`src/rtl/rtc_poll_seq.sv`:
```
// Command sequencer for the RTC parallel-bus interface: periodic time/date
// refresh into a shadow bank plus on-demand single register writes.
module rtc_poll_seq #(
   parameter int unsigned POLL_DIV = 1_000_000,
   parameter int unsigned TIMEOUT  = 255
) (
   input  logic       clock,
   input  logic       reset,
   input  logic       poll_en,
   input  logic       wr_req,
   input  logic [7:0] wr_addr,
   input  logic [7:0] wr_data,
   input  logic [7:0] rtc_ready,
   input  logic [7:0] rtc_dato,
   output logic       writef,
   output logic [7:0] id_port,
   output logic [7:0] dpico,
   output logic [7:0] sec,
   output logic [7:0] min,
   output logic [7:0] hour,
   output logic [7:0] day,
   output logic [7:0] mon,
   output logic [7:0] year,
   output logic       busy,
   output logic       wr_pending,
   output logic       wr_ack,
   output logic       round_done,
   output logic       err
);

   localparam int unsigned PW = (POLL_DIV > 2) ? $clog2(POLL_DIV) : 1;
   localparam int unsigned TW = $clog2(TIMEOUT + 1);
   localparam logic [PW-1:0] POLL_RELOAD = PW'(POLL_DIV - 1);
   localparam logic [TW-1:0] TMO_LIMIT   = TW'(TIMEOUT);
   localparam logic [2:0]    LAST_IDX    = 3'd6;

   typedef enum logic [2:0] {
      IDLE,
      SET_DIR,
      SET_DATA,
      SET_FUNC,
      WAIT_LOW,
      WAIT_HIGH,
      CAPTURE,
      GAP
   } state_t;

   state_t        state_q, state_d;
   logic          op_wr_q, op_wr_d;
   logic [2:0]    idx_q, idx_d;
   logic [TW-1:0] tmo_q, tmo_d;
   logic [PW-1:0] poll_cnt_q, poll_cnt_d;
   logic          poll_flag_q, poll_flag_d;
   logic          wr_pending_q, wr_pending_d;
   logic [7:0]    wr_addr_q, wr_addr_d;
   logic [7:0]    wr_data_q, wr_data_d;
   logic          writef_q, writef_d;
   logic [7:0]    id_port_q, id_port_d;
   logic [7:0]    dpico_q, dpico_d;
   logic [7:0]    sec_q, sec_d, min_q, min_d, hour_q, hour_d;
   logic [7:0]    day_q, day_d, mon_q, mon_d, year_q, year_d;
   logic          busy_q, busy_d;
   logic          wr_ack_q, wr_ack_d;
   logic          round_done_q, round_done_d;
   logic          err_q, err_d;

   logic          poll_tick;
   logic          round_start;
   logic          load_en;
   logic          abort;
   logic [7:0]    rd_addr;

   always_comb begin
      state_d      = state_q;
      op_wr_d      = op_wr_q;
      idx_d        = idx_q;
      tmo_d        = tmo_q;
      poll_cnt_d   = poll_cnt_q;
      wr_pending_d = wr_pending_q;
      wr_addr_d    = wr_addr_q;
      wr_data_d    = wr_data_q;
      sec_d        = sec_q;
      min_d        = min_q;
      hour_d       = hour_q;
      day_d        = day_q;
      mon_d        = mon_q;
      year_d       = year_q;
      err_d        = err_q;
      wr_ack_d     = 1'b0;
      round_done_d = 1'b0;
      poll_tick    = 1'b0;
      round_start  = 1'b0;
      load_en      = 1'b0;
      abort        = 1'b0;

      if (poll_cnt_q == '0) begin
         poll_cnt_d = POLL_RELOAD;
         poll_tick  = 1'b1;
      end else begin
         poll_cnt_d = poll_cnt_q - 1'b1;
      end

      if (wr_req && !wr_pending_q) begin
         wr_pending_d = 1'b1;
         wr_addr_d    = wr_addr;
         wr_data_d    = wr_data;
      end

      case (state_q)
         IDLE: begin
            if (wr_pending_q) begin
               op_wr_d = 1'b1;
               state_d = SET_DIR;
            end else if (poll_en && poll_flag_q) begin
               op_wr_d     = 1'b0;
               idx_d       = '0;
               round_start = 1'b1;
               state_d     = SET_DIR;
            end
         end
         SET_DIR:  state_d = op_wr_q ? SET_DATA : SET_FUNC;
         SET_DATA: state_d = SET_FUNC;
         SET_FUNC: begin
            tmo_d   = TW'(1);
            state_d = WAIT_LOW;
         end
         WAIT_LOW: begin
            if (rtc_ready == 8'h00) begin
               state_d = WAIT_HIGH;
            end else if (tmo_q == TMO_LIMIT) begin
               abort = 1'b1;
            end
         end
         WAIT_HIGH: begin
            if (rtc_ready == 8'hFF) begin
               state_d = CAPTURE;
               if (op_wr_q) begin
                  wr_ack_d     = 1'b1;
                  wr_pending_d = 1'b0;
               end else begin
                  load_en = 1'b1;
               end
            end else if (tmo_q == TMO_LIMIT) begin
               abort = 1'b1;
            end
         end
         CAPTURE: begin
            state_d = GAP;
            if (!op_wr_q && idx_q == LAST_IDX) round_done_d = 1'b1;
         end
         GAP: begin
            if (!op_wr_q && idx_q != LAST_IDX) begin
               idx_d   = idx_q + 3'd1;
               state_d = SET_DIR;
            end else begin
               state_d = IDLE;
            end
         end
         default: state_d = IDLE;
      endcase

      // Saturating so a late WAIT_LOW exit cannot wrap and stretch the timeout.
      if ((state_q == WAIT_LOW || state_q == WAIT_HIGH) && tmo_q != TMO_LIMIT) begin
         tmo_d = tmo_q + 1'b1;
      end

      if (abort) begin
         state_d = IDLE;
         err_d   = 1'b1;
         if (op_wr_q) wr_pending_d = 1'b0;
      end

      if (load_en) begin
         case (idx_q)
            3'd1: sec_d  = rtc_dato;
            3'd2: min_d  = rtc_dato;
            3'd3: hour_d = rtc_dato;
            3'd4: day_d  = rtc_dato;
            3'd5: mon_d  = rtc_dato;
            3'd6: year_d = rtc_dato;
            default: ;
         endcase
      end

      poll_flag_d = poll_en && (poll_tick || (poll_flag_q && !round_start));

      // Bus outputs follow the next state so they are valid for the whole state cycle.
      rd_addr   = (idx_d == 3'd0) ? 8'h00 : {5'b00100, idx_d};
      writef_d  = 1'b0;
      id_port_d = '0;
      dpico_d   = '0;
      case (state_d)
         SET_DIR: begin
            writef_d = 1'b1;
            dpico_d  = op_wr_d ? wr_addr_q : rd_addr;
         end
         SET_DATA: begin
            writef_d  = 1'b1;
            id_port_d = 8'h02;
            dpico_d   = wr_data_q;
         end
         SET_FUNC: begin
            writef_d  = 1'b1;
            id_port_d = 8'h01;
            dpico_d   = op_wr_d ? 8'h02 : 8'h01;
         end
         default: ;
      endcase
      busy_d = (state_d != IDLE);
   end

   always_ff @(posedge clock or negedge reset) begin
      if (!reset) begin
         state_q      <= IDLE;
         op_wr_q      <= 1'b0;
         idx_q        <= '0;
         tmo_q        <= '0;
         poll_cnt_q   <= POLL_RELOAD;
         poll_flag_q  <= 1'b0;
         wr_pending_q <= 1'b0;
         wr_addr_q    <= '0;
         wr_data_q    <= '0;
         writef_q     <= 1'b0;
         id_port_q    <= '0;
         dpico_q      <= '0;
         sec_q        <= '0;
         min_q        <= '0;
         hour_q       <= '0;
         day_q        <= '0;
         mon_q        <= '0;
         year_q       <= '0;
         busy_q       <= 1'b0;
         wr_ack_q     <= 1'b0;
         round_done_q <= 1'b0;
         err_q        <= 1'b0;
      end else begin
         state_q      <= state_d;
         op_wr_q      <= op_wr_d;
         idx_q        <= idx_d;
         tmo_q        <= tmo_d;
         poll_cnt_q   <= poll_cnt_d;
         poll_flag_q  <= poll_flag_d;
         wr_pending_q <= wr_pending_d;
         wr_addr_q    <= wr_addr_d;
         wr_data_q    <= wr_data_d;
         writef_q     <= writef_d;
         id_port_q    <= id_port_d;
         dpico_q      <= dpico_d;
         sec_q        <= sec_d;
         min_q        <= min_d;
         hour_q       <= hour_d;
         day_q        <= day_d;
         mon_q        <= mon_d;
         year_q       <= year_d;
         busy_q       <= busy_d;
         wr_ack_q     <= wr_ack_d;
         round_done_q <= round_done_d;
         err_q        <= err_d;
      end
   end

   assign writef     = writef_q;
   assign id_port    = id_port_q;
   assign dpico      = dpico_q;
   assign sec        = sec_q;
   assign min        = min_q;
   assign hour       = hour_q;
   assign day        = day_q;
   assign mon        = mon_q;
   assign year       = year_q;
   assign busy       = busy_q;
   assign wr_pending = wr_pending_q;
   assign wr_ack     = wr_ack_q;
   assign round_done = round_done_q;
   assign err        = err_q;

endmodule

```
`config.mk`:
```
export PLATFORM = ihp-sg13g2
export DESIGN_NAME = rtc_poll_seq
export DESIGN_NICKNAME = d
export VERILOG_FILES = /design/src/rtl/rtc_poll_seq.sv
export SDC_FILE = /design/constraint.sdc
export NUM_CORES = 1
export LEC_CHECK = 0
export BUFFER_PORTS_ARGS = -buffer_cell sg13g2_buf_4
export CAP_MARGIN = 20
export CORE_ASPECT_RATIO = 1.5
export CORE_MARGIN = 24
export CORE_UTILIZATION = 45
export CTS_CLUSTER_SIZE = 5
export DETAILED_ROUTE_END_ITERATION = 10
export HOLD_SLACK_MARGIN = 0.1
export PLACE_DENSITY_LB_ADDON = 0.3
export SLEW_MARGIN = 20
export SYNTH_ARGS = -nofsm -noshare
export SYNTH_HDL_FRONTEND = slang
export SYNTH_SLANG_ARGS = --single-unit
export TNS_END_PERCENT = 10
```
`constraint.sdc`:
```
create_clock -name clock -period 1.3 [get_ports clock]
set_input_delay 0.065 -clock clock [delete_from_list [all_inputs] [get_ports clock]]
set_output_delay 0.065 -clock clock [all_outputs]
set_load 0.05 [all_outputs]
```
`ihp-sg13g2_excerpts/config.mk`:
```
# Some lines of ihp-sg13g2/config.mk
# A value set with ?= is a default, which the design's own settings replace.
export DONT_USE_CELLS += \
sg13g2_lgcp_1 \
sg13g2_sighold \
sg13g2_slgcp_1 \
sg13g2_dfrbp_2
export IO_PLACER_V ?= Metal2
export IO_PLACER_H ?= Metal3
export MIN_ROUTING_LAYER    ?= Metal2
export MAX_ROUTING_LAYER    ?= Metal5
```
`ihp-sg13g2_excerpts/tech.lef`:
```
# Some lines of ihp-sg13g2/lef/sg13g2_tech.lef
LAYER Metal1
  TYPE ROUTING ;
  DIRECTION HORIZONTAL ;
  PITCH 0.42 ;
  WIDTH 0.16 ;
END Metal1
LAYER Metal2
  TYPE ROUTING ;
  DIRECTION VERTICAL ;
  PITCH 0.48 ;
  WIDTH 0.20 ;
END Metal2
LAYER Metal3
  TYPE ROUTING ;
  DIRECTION HORIZONTAL ;
  PITCH 0.42 ;
  WIDTH 0.20 ;
END Metal3
LAYER Metal4
  TYPE ROUTING ;
  DIRECTION VERTICAL ;
  PITCH 0.48 ;
  WIDTH 0.20 ;
END Metal4
LAYER Metal5
  TYPE ROUTING ;
  DIRECTION HORIZONTAL ;
  PITCH 0.42 ;
  WIDTH 0.20 ;
END Metal5
# Some lines of ihp-sg13g2/lef/sg13g2_stdcell.lef
SITE CoreSite
  CLASS CORE ;
  SIZE 0.48 BY 3.78 ;
END CoreSite
```
`ihp-sg13g2_excerpts/setRC.tcl`:
```
# Some lines of ihp-sg13g2/setRC.tcl
# kohm/um and pF/um, for estimates until the routed wires are extracted.
set_layer_rc -layer Metal2 -resistance 2.53519E-03 -capacitance 1.69121E-04
set_layer_rc -layer Metal3 -resistance 1.54329E-03 -capacitance 1.82832E-04
set_layer_rc -layer Metal4 -resistance 6.31424E-04 -capacitance 1.66454E-04
set_layer_rc -layer Metal5 -resistance 6.84051E-04 -capacitance 8.57431E-05
set_wire_rc -signal -resistance 2.07259E-03 -capacitance 1.73072E-04
set_wire_rc -clock -resistance 2.48603E-03 -capacitance 1.44812E-04
```
`ihp-sg13g2_excerpts/cells.lib`:
```
/* An excerpt, not the whole library; the values are those that the flow read. It holds, for a
   selection of cell families, the type with the most total area after synthesis of run 1. It also
   covers part of the worst setup path after layout of run 1. Some of that path's arcs have their
   delay table, with only the index points near the path's slews and loads. Everything else is left
   out. */
/* ihp-sg13g2/lib/sg13g2_stdcell_typ_1p20V_25C.lib */
library (sg13g2_stdcell_typ_1p20V_25C) {
  delay_model : table_lookup;
  capacitive_load_unit (1,pf);
  leakage_power_unit : "1pW";
  time_unit : "1ns";
  voltage_unit : "1V";
  nom_temperature : 25;
  nom_voltage : 1.2;
  operating_conditions (sg13g2_stdcell_typ_1p20V_25C) {
    process : 1;
    temperature : 25;
    voltage : 1.2;
  }
  lu_table_template (TIMING_DELAY_7x7ds1) {
    variable_1 : input_net_transition;
    variable_2 : total_output_net_capacitance;
  }
  cell (sg13g2_buf_4) {
    area : 14.5152;
    pin (X) {
      direction : "output";
      function : "A";
      max_capacitance : 1.2;
      timing () {
        related_pin : "A";
        timing_sense : positive_unate;
        timing_type : combinational;
        cell_rise (TIMING_DELAY_7x7ds1) {
          index_1 ("0.0186, 0.0966");
          index_2 ("0.001, 0.0936, 0.156");
          values ( \
            "0.0708627, 0.146472, 0.190494", \
            "0.112562, 0.189354, 0.233147" \
          );
        }
      }
    }
    pin (A) {
      direction : "input";
      capacitance : 0.00370215;
      rise_capacitance : 0.0038592;
      fall_capacitance : 0.00354511;
    }
  }
  cell (sg13g2_dfrbpq_1) {
    area : 48.9888;
    cell_leakage_power : 510.516;
    pin (Q) {
      direction : "output";
      function : "IQ";
      max_capacitance : 0.3;
    }
    pin (CLK) {
      direction : "input";
      capacitance : 0.00276968;
      rise_capacitance : 0.00296935;
      fall_capacitance : 0.00253673;
    }
    pin (D) {
      direction : "input";
      capacitance : 0.00141962;
      rise_capacitance : 0.00140953;
      fall_capacitance : 0.00142972;
    }
    pin (RESET_B) {
      direction : "input";
      capacitance : 0.00508666;
      rise_capacitance : 0.00509659;
      fall_capacitance : 0.00507838;
    }
    ff (IQ,IQN) {
      clear : "RESET_B'";
      clocked_on : "CLK";
      next_state : "D";
    }
  }
  cell (sg13g2_dlygate4sd3_1) {
    area : 16.3296;
    pin (X) {
      direction : "output";
      function : "A";
      max_capacitance : 0.3;
      timing () {
        related_pin : "A";
        timing_sense : positive_unate;
        timing_type : combinational;
        cell_rise (TIMING_DELAY_7x7ds1) {
          index_1 ("0.0186, 0.0966");
          index_2 ("0.001, 0.0234");
          values ( \
            "0.345051, 0.422955", \
            "0.385669, 0.463611" \
          );
        }
        cell_fall (TIMING_DELAY_7x7ds1) {
          index_1 ("0.0186, 0.0966");
          index_2 ("0.001, 0.0234");
          values ( \
            "0.35893, 0.437052", \
            "0.402075, 0.480173" \
          );
        }
      }
    }
    pin (A) {
      direction : "input";
      capacitance : 0.00150175;
      rise_capacitance : 0.00148316;
      fall_capacitance : 0.00152035;
    }
  }
  cell (sg13g2_mux2_1) {
    area : 18.144;
    cell_leakage_power : 246.339;
    pin (X) {
      direction : "output";
      function : "(!S*A0)+(S*A1)";
      max_capacitance : 0.3;
    }
    pin (A0) {
      direction : "input";
      capacitance : 0.00278055;
      rise_capacitance : 0.00282301;
      fall_capacitance : 0.00273808;
    }
    pin (A1) {
      direction : "input";
      capacitance : 0.00288461;
      rise_capacitance : 0.0029269;
      fall_capacitance : 0.00284232;
    }
    pin (S) {
      direction : "input";
      capacitance : 0.00505031;
      rise_capacitance : 0.00509659;
      fall_capacitance : 0.00500403;
    }
  }
  cell (sg13g2_nand4_1) {
    area : 10.8864;
    pin (Y) {
      direction : "output";
      function : "!(A*B*C*D)";
      max_capacitance : 0.3;
      timing () {
        related_pin : "A";
        timing_sense : negative_unate;
        timing_type : combinational;
        cell_fall (TIMING_DELAY_7x7ds1) {
          index_1 ("0.0186, 0.0966");
          index_2 ("0.001, 0.0234, 0.039");
          values ( \
            "0.0571422, 0.23621, 0.358715", \
            "0.0832838, 0.269501, 0.392465" \
          );
        }
      }
    }
    pin (A) {
      direction : "input";
      capacitance : 0.00287103;
      rise_capacitance : 0.00290247;
      fall_capacitance : 0.00283958;
    }
    pin (B) {
      direction : "input";
      capacitance : 0.00301034;
      rise_capacitance : 0.00310698;
      fall_capacitance : 0.00291369;
    }
    pin (C) {
      direction : "input";
      capacitance : 0.00302907;
      rise_capacitance : 0.00313842;
      fall_capacitance : 0.00291972;
    }
    pin (D) {
      direction : "input";
      capacitance : 0.00299934;
      rise_capacitance : 0.00312127;
      fall_capacitance : 0.00287742;
    }
  }
  cell (sg13g2_nor3_1) {
    area : 9.072;
    pin (Y) {
      direction : "output";
      function : "!(A+B+C)";
      max_capacitance : 0.3;
      timing () {
        related_pin : "A";
        timing_sense : negative_unate;
        timing_type : combinational;
        cell_fall (TIMING_DELAY_7x7ds1) {
          index_1 ("0.0966, 0.174, 0.3294");
          index_2 ("0.001, 0.0234, 0.039");
          values ( \
            "0.0590057, 0.125673, 0.161481", \
            "0.0774816, 0.161785, 0.203353", \
            "0.102843, 0.216692, 0.26917" \
          );
        }
      }
      timing () {
        related_pin : "B";
        timing_sense : negative_unate;
        timing_type : combinational;
        cell_rise (TIMING_DELAY_7x7ds1) {
          index_1 ("0.0186, 0.0966, 0.174");
          index_2 ("0.001, 0.0234");
          values ( \
            "0.0713288, 0.270165", \
            "0.0964829, 0.298894", \
            "0.112423, 0.325133" \
          );
        }
      }
    }
    pin (A) {
      direction : "input";
      capacitance : 0.00301098;
      rise_capacitance : 0.00297013;
      fall_capacitance : 0.00305182;
    }
    pin (B) {
      direction : "input";
      capacitance : 0.00302226;
      rise_capacitance : 0.00301265;
      fall_capacitance : 0.00303188;
    }
    pin (C) {
      direction : "input";
      capacitance : 0.00289876;
      rise_capacitance : 0.00297618;
      fall_capacitance : 0.00282134;
    }
  }
  cell (sg13g2_o21ai_1) {
    area : 9.072;
    cell_leakage_power : 126.64;
    pin (Y) {
      direction : "output";
      function : "!((A1+A2)*B1)";
      max_capacitance : 0.3;
    }
    pin (A1) {
      direction : "input";
      capacitance : 0.00337155;
      rise_capacitance : 0.00346418;
      fall_capacitance : 0.00327892;
    }
    pin (A2) {
      direction : "input";
      capacitance : 0.0033406;
      rise_capacitance : 0.00352754;
      fall_capacitance : 0.00315366;
    }
    pin (B1) {
      direction : "input";
      capacitance : 0.00320963;
      rise_capacitance : 0.00329962;
      fall_capacitance : 0.00311964;
    }
  }
  cell (sg13g2_or2_1) {
    area : 9.072;
    pin (X) {
      direction : "output";
      function : "(A+B)";
      max_capacitance : 0.3;
      timing () {
        related_pin : "A";
        timing_sense : positive_unate;
        timing_type : combinational;
        cell_fall (TIMING_DELAY_7x7ds1) {
          index_1 ("0.0186, 0.0966, 0.174");
          index_2 ("0.0234, 0.039");
          values ( \
            "0.157376, 0.193404", \
            "0.187558, 0.223618", \
            "0.209748, 0.246085" \
          );
        }
      }
    }
    pin (A) {
      direction : "input";
      capacitance : 0.00246875;
      rise_capacitance : 0.0024593;
      fall_capacitance : 0.00247819;
    }
    pin (B) {
      direction : "input";
      capacitance : 0.00229712;
      rise_capacitance : 0.00234896;
      fall_capacitance : 0.00224527;
    }
  }
}
```
Yosys cells after proc, flatten, opt, wreduce, memory -nomap -nowiden

Index checks and enable logic that the tools add are counted.

Input bits: 36
Bits in latches: 0
Memories: 0
Register bits: 122
Bits in writable memories: 0
ROM bits: 0

$lt $le $gt $ge: 0
Shifts and indexed selects: 0
Mux-type cells: 46
Bitwise gates (word level): 0
Reductions and logical operators: 25
Div/mod/pow operators: 0
Multipliers: 0
Add/subtract/negate cells: 3
Equal/unequal tests: 20

Operators with widths:

| operator                | number |
|---|---|
| $mux W1                 | 27 |
| $mux W3                 | 8 |
| $mux W8                 | 3 |
| $pmux W3 S8             | 1 |
| $pmux W8 S3             | 1 |
| $eq A3 B3 Y1 const B    | 7 |
| $logic_not A20 Y1       | 1 |
| $mux W20                | 1 |
| $sub A20 B1 Y20 const B | 1 |
| $eq A3 B2 Y1 const B    | 6 |
| $eq A8 B8 Y1 const B    | 2 |
| $reduce_and A2 Y1       | 6 |
| $eq A3 B1 Y1 const B    | 3 |
| $add A8 B1 Y8 const B   | 1 |
| $logic_not A8 Y1        | 1 |
| $ne A8 B8 Y1 const B    | 1 |
| $logic_and A1 B1 Y1     | 7 |
| $logic_not A3 Y1        | 2 |
| $mux W6                 | 1 |
| $pmux W3 S2             | 1 |
| $pmux W2 S2             | 1 |
| $add A3 B1 Y3 const B   | 1 |
| $logic_not A1 Y1        | 3 |
| $ne A3 B3 Y1 const B    | 1 |
| 6 further kinds         | 7 |

Logic depth before layout (Yosys ltp)

Gate-level depths: netlist of run 1.

Depth after elaboration: 8
Depth in mapped cells: 8
Gate-level depth less buffers: 6

Worst setup path after synthesis of run 1

Ideal clock, no wire load.

Path kind: register -> register
Start: register poll_cnt_q[1]
End: register poll_cnt_q[13]
Slack: 123 ps
Library setup time: 122 ps
Cell stages (with the launch flop): 8
Arrival: 1,055 ps
Period minus slack after synthesis: 1,177 ps
Required time: 1,178 ps
Cell sequence: dfrbpq_1 > nand3_1 > buf_2 > nor4_2 > and3_1 > buf_8 > nor2b_2 > mux2_1

Word-level cells in the longest chain between the ends: 2
Elaborated cells on any way between the ends: 3
Those cells by class: add/sub: 1; mux: 1; reduce/logical: 1

Ends and longest elaborated chain:

| element                                                     | RTL line | RTL |
|---|---|---|
| from (decl)                                                 | 52       | `logic [PW-1:0] poll_cnt_q, poll_cnt_d;` |
| from (signal assigned)                                      | 241      | `poll_cnt_q <= poll_cnt_d;` |
| $sub A20 B1 Y20 / $logic_not A20 Y1 (equally long branches) | 100, 96  |  |
| $mux W20 (*)                                                | 96       | `if (poll_cnt_q == '0) begin` |
| net poll_cnt_d[13]                                          | 52       |  |

The timed path passes the listed nets; every way through them passes the cells marked *.
A chain may end at the register's enable or synchronous reset.

Worst setup path in the final report of run 1

Start: input rtc_ready[2]
End: register wr_pending_q (netlist: wr_pending)

Word-level cells in the longest chain between the ends: 5
Elaborated cells on any way between the ends: 9
Those cells by class: eq/ne: 1; mux: 7; reduce/logical: 1

Ends and longest elaborated chain:

| element              | RTL line | RTL |
|---|---|---|
| from (decl)          | 13       | `input logic [7:0] rtc_ready,` |
| $eq A8 B8 Y1         | 135      | `if (rtc_ready == 8'hFF) begin` |
| $mux W1              | 135      |  |
| $mux W1              | 109      | `case (state_q)` |
| $mux W1              | 170      | `if (op_wr_q) wr_pending_d = 1'b0;` |
| $mux W1 (*)          | 167      | `if (abort) begin` |
| net wr_pending_d     | 54       | `logic wr_pending_q, wr_pending_d;` |
| to (signal assigned) | 243      | `wr_pending_q <= wr_pending_d;` |
| to (decl)            | 54       |  |

Marked as above.

Cells and area after synthesis of run 1, for the excerpt's cell types

Cells by type:

| cell                          | number | area of all instances (µm²) |
|---|---|---|
| dfrbpq_1                      | 116    | 5,682.7 |
| mux2_1                        | 69     | 1,251.9 |
| o21ai_1                       | 21     | 190.5 |
| nor3_1                        | 11     | 99.8 |
| nand4_1                       | 9      | 98.0 |
| buf_4                         | 5      | 72.6 |
| or2_1                         | 7      | 63.5 |
| types not in the excerpt (28) | 194    | 1,848.6 |
| all cells                     | 432    | 9,307.6 |

Slew, load and delay along the final worst setup path of run 1

Extracted parasitics: loads include the wires, and delays are computed at the effective capacitance, not at the whole load.

Path kind: input -> register
Arrival at the input port: 0.0650 ns

Arcs:

| cell          | pins   | edge in and out | wire delay to the input (ns) | input transition (ns) | fanout | output load (pF) | arc delay (ns) | output arrival (ns) |
|---|---|---|---|---|---|---|---|---|
| dlygate4sd3_1 | A -> X | rise -> rise    | 0.0001                       | 0.0002                | 1      | 0.0078           | 0.3590         | 0.4241 |
| buf_4         | A -> X | rise -> rise    | 0.0001                       | 0.0514                | 2      | 0.0079           | 0.0940         | 0.5182 |
| nand4_1       | A -> Y | rise -> fall    | 0.0001                       | 0.0269                | 2      | 0.0098           | 0.1307         | 0.6490 |
| or2_1         | A -> X | fall -> fall    | 0.0001                       | 0.1386                | 4      | 0.0239           | 0.2004         | 0.8495 |
| dlygate4sd3_1 | A -> X | fall -> fall    | 0.0002                       | 0.0871                | 1      | 0.0062           | 0.4150         | 1.2646 |
| nor3_1        | B -> Y | fall -> rise    | 0.0001                       | 0.0457                | 2      | 0.0109           | 0.1687         | 1.4334 |
| nor3_1        | A -> Y | rise -> fall    | 0.0001                       | 0.1731                | 1      | 0.0038           | 0.0877         | 1.5212 |

Arrival: 1.5212 ns
Required time: 1.5326 ns
Slack: 0.0114 ns

==> flow_summary.toml, run 1 <==
[floorplanning]
core_area_mm2 = 0.01992
ios = 106
start_util_pct = 46.72
taps = 0
die_area_mm2 = 0.03708
fp.dieH_um = 224.1
rows = 45
die_width_um = 165.4

[run]
maxCapViolCount = 0

[critical_path]
start_kind = "input pin"
r2r-start = "state_q[1]$_DFF_PN0_"
rr_worst_depth = 7
rr_endpoint = "mon[1]$_DFFE_PN0P_"
crit_path_end_kind = "flop"
reg2reg_slack_ns = 0.08
arrival_ns = 1.52
crit_type = "input pin to flop"
crit_fanout = 4
critical_path_required_ns = 1.53

[cts]
htreeDepth = 5
cts-root-buf = "buf_8"
cts.sinks = 116
cts_buffers = 49
clock_latency_ns = 0.36
clk_path_buf_depth = 3
cts_tree = "done"
clkTransAtPathRegs_ns = 0.02

[sta]
fmax_ghz = 0.7760
setup_viol = 0
rsz0062_at_grt = "true"
max_slew_margin_pct = 86.04
maxSlewViolCount = 0
hold_viol_final = 0
period_needed_ns = 1.289
tightest_slew_ns = 0.3501
tns_ns = 0
drv_fanout = 1
fin_crit_sh_pct = 99.13
fin_skew_ns = 0.005091

[placed_design]
portBuffers = 99
gp_congestion = 0.5375
dp_hpwl_um = 13880
dp_cells = 555
place_area_mm2 = 0.01084

[detailed_routing]
vias_per_cell = 6.006
wl_per_cell_um = 29.00
vias = 3904
dr.pass1.iters = 4
routed_wl_um = 18850
drt_iter0_drc = 209
route.detailed.drc = 0
ant_nets = 0

[power]
total_power_w = 0.01210
switching_share_pct = 20.82
p_per_area_mw_per_mm2 = 931.4
pwr-share-comb_pct = 12.8
power_frac_clock_pct = 41.8
p_switching_w = 0.002519
p_int_w = 0.009579
p_leak_nw = 563.8
ir_drop_mv = 16.58
pwr-share-seq_pct = 45.4

[grt]
overflow = 0
grt_max_degree = 17
gr-usage-all-layers_pct = 6.983
grt_pass1_vias = 4142
grt_pass1_wl_um = 29230
antenna_found_initial = 0

[synth]
yosysMostFrequentCell = "dfrbpq_1"
ys_ff_latch = 116
yosys.area.top_type = "dfrbpq_1"
synth_cell_types = 35
postSynthCellCount = 432
synth_ff_type = "dfrbpq_1"
synth-seq-area-share_pct = 61.05
synth_top_area_share_pct = 61.05
syn_area_per_cell_um2 = 21.55
syn-cell-area_mm2 = 0.009308
ys_warn_count = 1
synth_common_cells = "116 x dfrbpq_1, 69 x mux2_1, 24 x nor2_1"
synthTopCellsByArea = "dfrbpq_1 61%, mux2_1 13%, o21ai_1 2.0%, a21oi_1 1.9%, nor2_1 1.9%"

[final_layout]
fin_area_mm2 = 0.01299
area_growth_pct = 39.57
antenna_cells = 0
fin_cells = 650
drive_above_1_share_pct = 26.62
nets = 676

[hold_path]
whs_endpoint = "state_q[0]$_DFF_PN0_"
hp-start = "rtc_ready[1]"
min_path_type = "input pin to flop"
holdPathStages = 6

[run_status]
outcome = "finished, violations left"
violations = "fanout limit"
-- cells by family (layout without fill, tap and decap cells) --
family	Yosys count	in the layout	synth area share, %
multiplexers	69	69	13.45
flip-flops	116	116	61.05
AND/OR/NAND/NOR	124	124	12.40
buffers and inverters	51	264	4.678
other	1	6	0.07797
XOR/XNOR	14	14	2.183
AO/OA/AOI/OAI	57	57	6.158
-- through the flow --
| stage | utilization [%] | worst slack (ns) | hold WS, ns |
|---|---|---|---|
| after global placement | 54.42 | 0.1086 | 0.2199 |
| final | 65.21 | 0.01135 | 0.1245 |
| after CTS | 64.92 | 0.04342 | 0.1004 |
| after floorplan | - | 0.1232 | 0.1444 |
| after global routing | 65.21 | -0.04587 | 0.1515 |
| after detailed placement | 54.42 | 0.05021 | 0.2239 |
-- registers in the layout, indices dropped and copies added (netlist names), 2 cells and up --
| name | cells |
|---|---|
| year | 8 |
| sec | 8 |
| poll_cnt_q | 20 |
| wr_addr_q | 8 |
| min | 8 |
| mon | 8 |
| wr_data_q | 8 |
| hour | 8 |
| dpico | 8 |
| idx_q | 3 |
| day | 8 |
| tmo_q | 8 |
| state_q | 3 |
| id_port | 2 |
-- worst max-delay path: stages --
cell and delay [ns]:
dlygate4sd3_1 0.36, buf_4 0.09, nand4_1 0.13, or2_1 0.20, dlygate4sd3_1 0.41, nor3_1 0.17, nor3_1 0.09
-- routing by layer --
| metal | vias to the layer above | global-route usage, % | wire length (µm) |
|---|---|---|---|
| Metal5 | - | 0 | 0 |
| Metal4 | 0 | 0.04730 | 391 |
| Metal3 | 67 | 10.85 | 8313 |
| Metal2 | 1822 | 17.63 | 10150 |
| Metal1 | 2015 | - | - |
-- worst max path at each step --
stage / slack (ns) / endpoint / depth (start not counted) / startpoint
2_1_floorplan: 0.12 / poll_cnt_q[13]$_DFF_PN0_ / 7 / poll_cnt_q[1]$_DFF_PN1_
3_3_place_gp: 0.11 / busy$_DFF_PN0_ / 4 / tmo_q[0]$_DFFE_PN0P_
3_5_place_dp: 0.05 / busy$_DFF_PN0_ / 4 / tmo_q[0]$_DFFE_PN0P_
4_1_cts: 0.04 / busy$_DFF_PN0_ / 4 / tmo_q[0]$_DFFE_PN0P_
5_1_grt: -0.05 / wr_pending$_DFF_PN0_ / 7 / rtc_ready[2]
6_report: 0.01 / wr_pending$_DFF_PN0_ / 7 / rtc_ready[2]
-- what timing repair did --
action,CTS,global route
hold buffers,32,0
resized for setup,0,6
setup endpoints to repair,0,27
endpoints found under the hold margin,94,0
setup buffers,0,2
-- final cells by class --
class	count	area, µm²
Timing Repair Buffer	183	2390
Clock inverter	12	65.32
Fill cell	884	6931
Sequential cell	116	5683
Tie cell	6	43.55
Inverter	20	108.9
Multi-Input combinational cell	264	3197
Clock buffer	49	1504
-- placed cells by master (no fill, tap or decap), drive strengths merged --
master,n
nand2b,8
inv,32
a21oi,22
a221oi,3
nor4,6
nand3b,2
nand3,15
a21o,5
tielo,6
xor2,4
and3,7
and4,1
or2,7
nand4,9
dlygate4sd3,32
o21ai,21
nor2,25
dfrbpq,116
or3,1
nor3,12
buf,200
a22oi,6
and2,8
mux2,69
nor2b,6
xnor2,10
nand2,17
-- power by group through the flow --
stage | Clock, W | Combinational, W | Sequential (W)
floorplan | 0 | 0.000805 | 0.00567
global placement | 0 | 0.00144 | 0.00552
detailed placement | 0 | 0.00147 | 0.00552
CTS | 0.00511 | 0.00154 | 0.00549
global route | 0.00529 | 0.00169 | 0.00552
finish | 0.00506 | 0.00155 | 0.00549
Note: power is estimated with default switching activity, not from simulation.
==> inputs of run 2 (changes only) <==
- CTS_BUF_LIST: default -> sg13g2_buf_16
==> run 2 against run 1 <==
Effect of this change: the run still ends with fanout limit unresolved; die area did not move; first-iteration DRC count fell by 2.9%; core utilization rose by 3.0 points; total power rose by 18%; fmax rose by 2.2%; critical path type is now flop to flop.
==> flow_summary.toml, run 2 (synthesis gave the netlist of run 1 again) <==
[run_status]
outcome = "finished, violations left"
violations = "fanout limit"

[sta]
drv_fanout = 1
period_needed_ns = 1.261
rsz0062_at_grt = "true"
setup_viol = 0
max_slew_margin_pct = 85.83
whs_ns = 0.1554
hold_viol_final = 0
fmax_ghz = 0.7932
tightest_slew_ns = 0.3553
fin_crit_sh_pct = 96.98
maxSlewViolCount = 0
fin_skew_ns = 0.01321

[critical_path]
reg2reg_slack_ns = 0.04
arrival_ns = 1.42
crit_chain = "buf_1, nor2b_2, nand2_2, nor2_2, nand3_1, buf_2, mux2_1"
cp_slowest_cell = "dfrbpq_1"
crit_path_max_incr_delay_ns = 0.23
critical_path_required_ns = 1.46
crit_fanout = 8
rr_endpoint = "day[4]$_DFFE_PN0P_"
crit_type = "flop to flop"
crit_path_end_kind = "flop"
start_kind = "flop"
r2r-start = "state_q[1]$_DFF_PN0_"
rr_worst_depth = 7

[hold_path]
hp-start = "rtc_ready[6]"
holdPathStages = 4
whs_endpoint = "wr_ack$_DFF_PN0_"
min_path_type = "input pin to flop"

[final_layout]
fin_area_mm2 = 0.01360
top_register = "poll_cnt_q"
layout_commonest_cell = "dfrbpq_1"
area_growth_pct = 46.08
antenna_cells = 0
layout_common_cells = "116 x dfrbpq_1, 102 x buf_4, 69 x mux2_1"
nets = 669
drive_above_1_share_pct = 26.59
largest_register_ffs = 20

[floorplanning]
die_area_mm2 = 0.03708
start_util_pct = 46.72
core_area_mm2 = 0.01992
fp.dieH_um = 224.1
rows = 45
taps = 0
die_width_um = 165.4
ios = 106

[detailed_routing]
routed_wl_um = 19350
vias = 3931
dr.pass1.iters = 4
wl_per_cell_um = 30.10
drt_iter0_drc = 203
route.detailed.drc = 0
ant_nets = 0
vias_per_cell = 6.114

[placed_design]
dp_hpwl_um = 13880
place_area_mm2 = 0.01084
gp_congestion = 0.5375
portBuffers = 99

[power]
p_leak_nw = 548.5
p_int_w = 0.01139
pwr-share-comb_pct = 10.9
p_per_area_mw_per_mm2 = 1048
total_power_w = 0.01425
pwr-share-seq_pct = 38.5
ir_drop_mv = 23.58
power_frac_clock_pct = 50.6
switching_share_pct = 20.11
p_switching_w = 0.002867

[cts]
cts_buffers = 49
htreeDepth = 5
cts_setup_buffers = 0
cts.sinks = 116
cts_tree = "done"
cts-root-buf = "buf_16"
clkTransAtPathRegs_ns = 0.02
clk_path_buf_depth = 3
clock_latency_ns = 0.29

[grt]
grt_pass1_wl_um = 29840
grt_pass1_vias = 4092
overflow = 0
grt_max_degree = 17
antenna_found_initial = 0
gr-usage-all-layers_pct = 7.127

[run]
maxCapViolCount = 0
run 2: cell count changes in the layout (fill, tap and decap cells not counted):
cell           change
buf_8             -33
dlygate4sd3_1      -5
nor2_1             +1
buf_2              +1
buf_1              -1
nor2_2             -1
buf_16            +33
buf_4              -2
run 2: layout make-up:
cell class              count  area [µm²]
repair buffers            176        2281
clock buffers              49        2223
clock inverters            12       65.32
flip-flops and latches    116        5683
fillers                   825        6325
inverters                  20       108.9
tie cells                   6       43.55
multi-input cells         264        3193
run 2: timing repair:
| action | CTS | global route |
|---|---|---|
| hold buffers | 27 | 0 |
| resized for setup | 0 | 4 |
| endpoints found under the hold margin | 69 | 0 |
| setup endpoints to repair | 0 | 18 |
run 2: layer usage:
layer | track usage [%] | part of all wire, % | wire length [µm]
Metal5 | 0 | 0.010 | 2
Metal4 | 0 | 1.2 | 237
Metal3 | 11.07 | 44 | 8519
Metal2 | 18.04 | 55 | 10590
run 2: worst max-delay path by stage:
stage	start	end	slack [ns]
floorplan	poll_cnt_q[1]$_DFF_PN1_	poll_cnt_q[13]$_DFF_PN0_	0.12
CTS	state_q[1]$_DFF_PN0_	hour[7]$_DFFE_PN0P_	0.04
finish	state_q[1]$_DFF_PN0_	day[4]$_DFFE_PN0P_	0.04
global placement	tmo_q[0]$_DFFE_PN0P_	busy$_DFF_PN0_	0.11
global route	tmo_q[0]$_DFFE_PN0P_	tmo_q[1]$_DFFE_PN0P_	-0.01
detailed placement	tmo_q[0]$_DFFE_PN0P_	busy$_DFF_PN0_	0.05
run 2: metrics by stage:
step | TNS [ns] | std cells | util (%) | setup slack [ns]
6_report | 0 | 643 | 68.25 | 0.03925
5_1_grt | -0.01971 | 643 | 68.25 | -0.01402
4_1_cts | 0 | 643 | 68.11 | 0.03790
3_5_place_dp | 0 | 555 | 54.42 | 0.05021
3_3_place_gp | 0 | 555 | 54.42 | 0.1086
2_1_floorplan | 0 | 437 | - | 0.1232
run 2: power groups by stage:
stage,sequential [W],clock (W),combinational [W]
final,0.00549,0.00721,0.00155
after detailed placement,0.00552,0,0.00147
after global routing,0.00553,0.00744,0.00169
after floorplan,0.00567,0,0.000805
after global placement,0.00552,0,0.00144
after CTS,0.00550,0.00724,0.00154
run 2: critical path: cells and delay by family (launching register included):
family	cells	cell delay [ns]
AND/OR/NAND/NOR	4	0.43
buffers and inverters	2	0.30
flip-flops	1	0.23
multiplexers	1	0.18
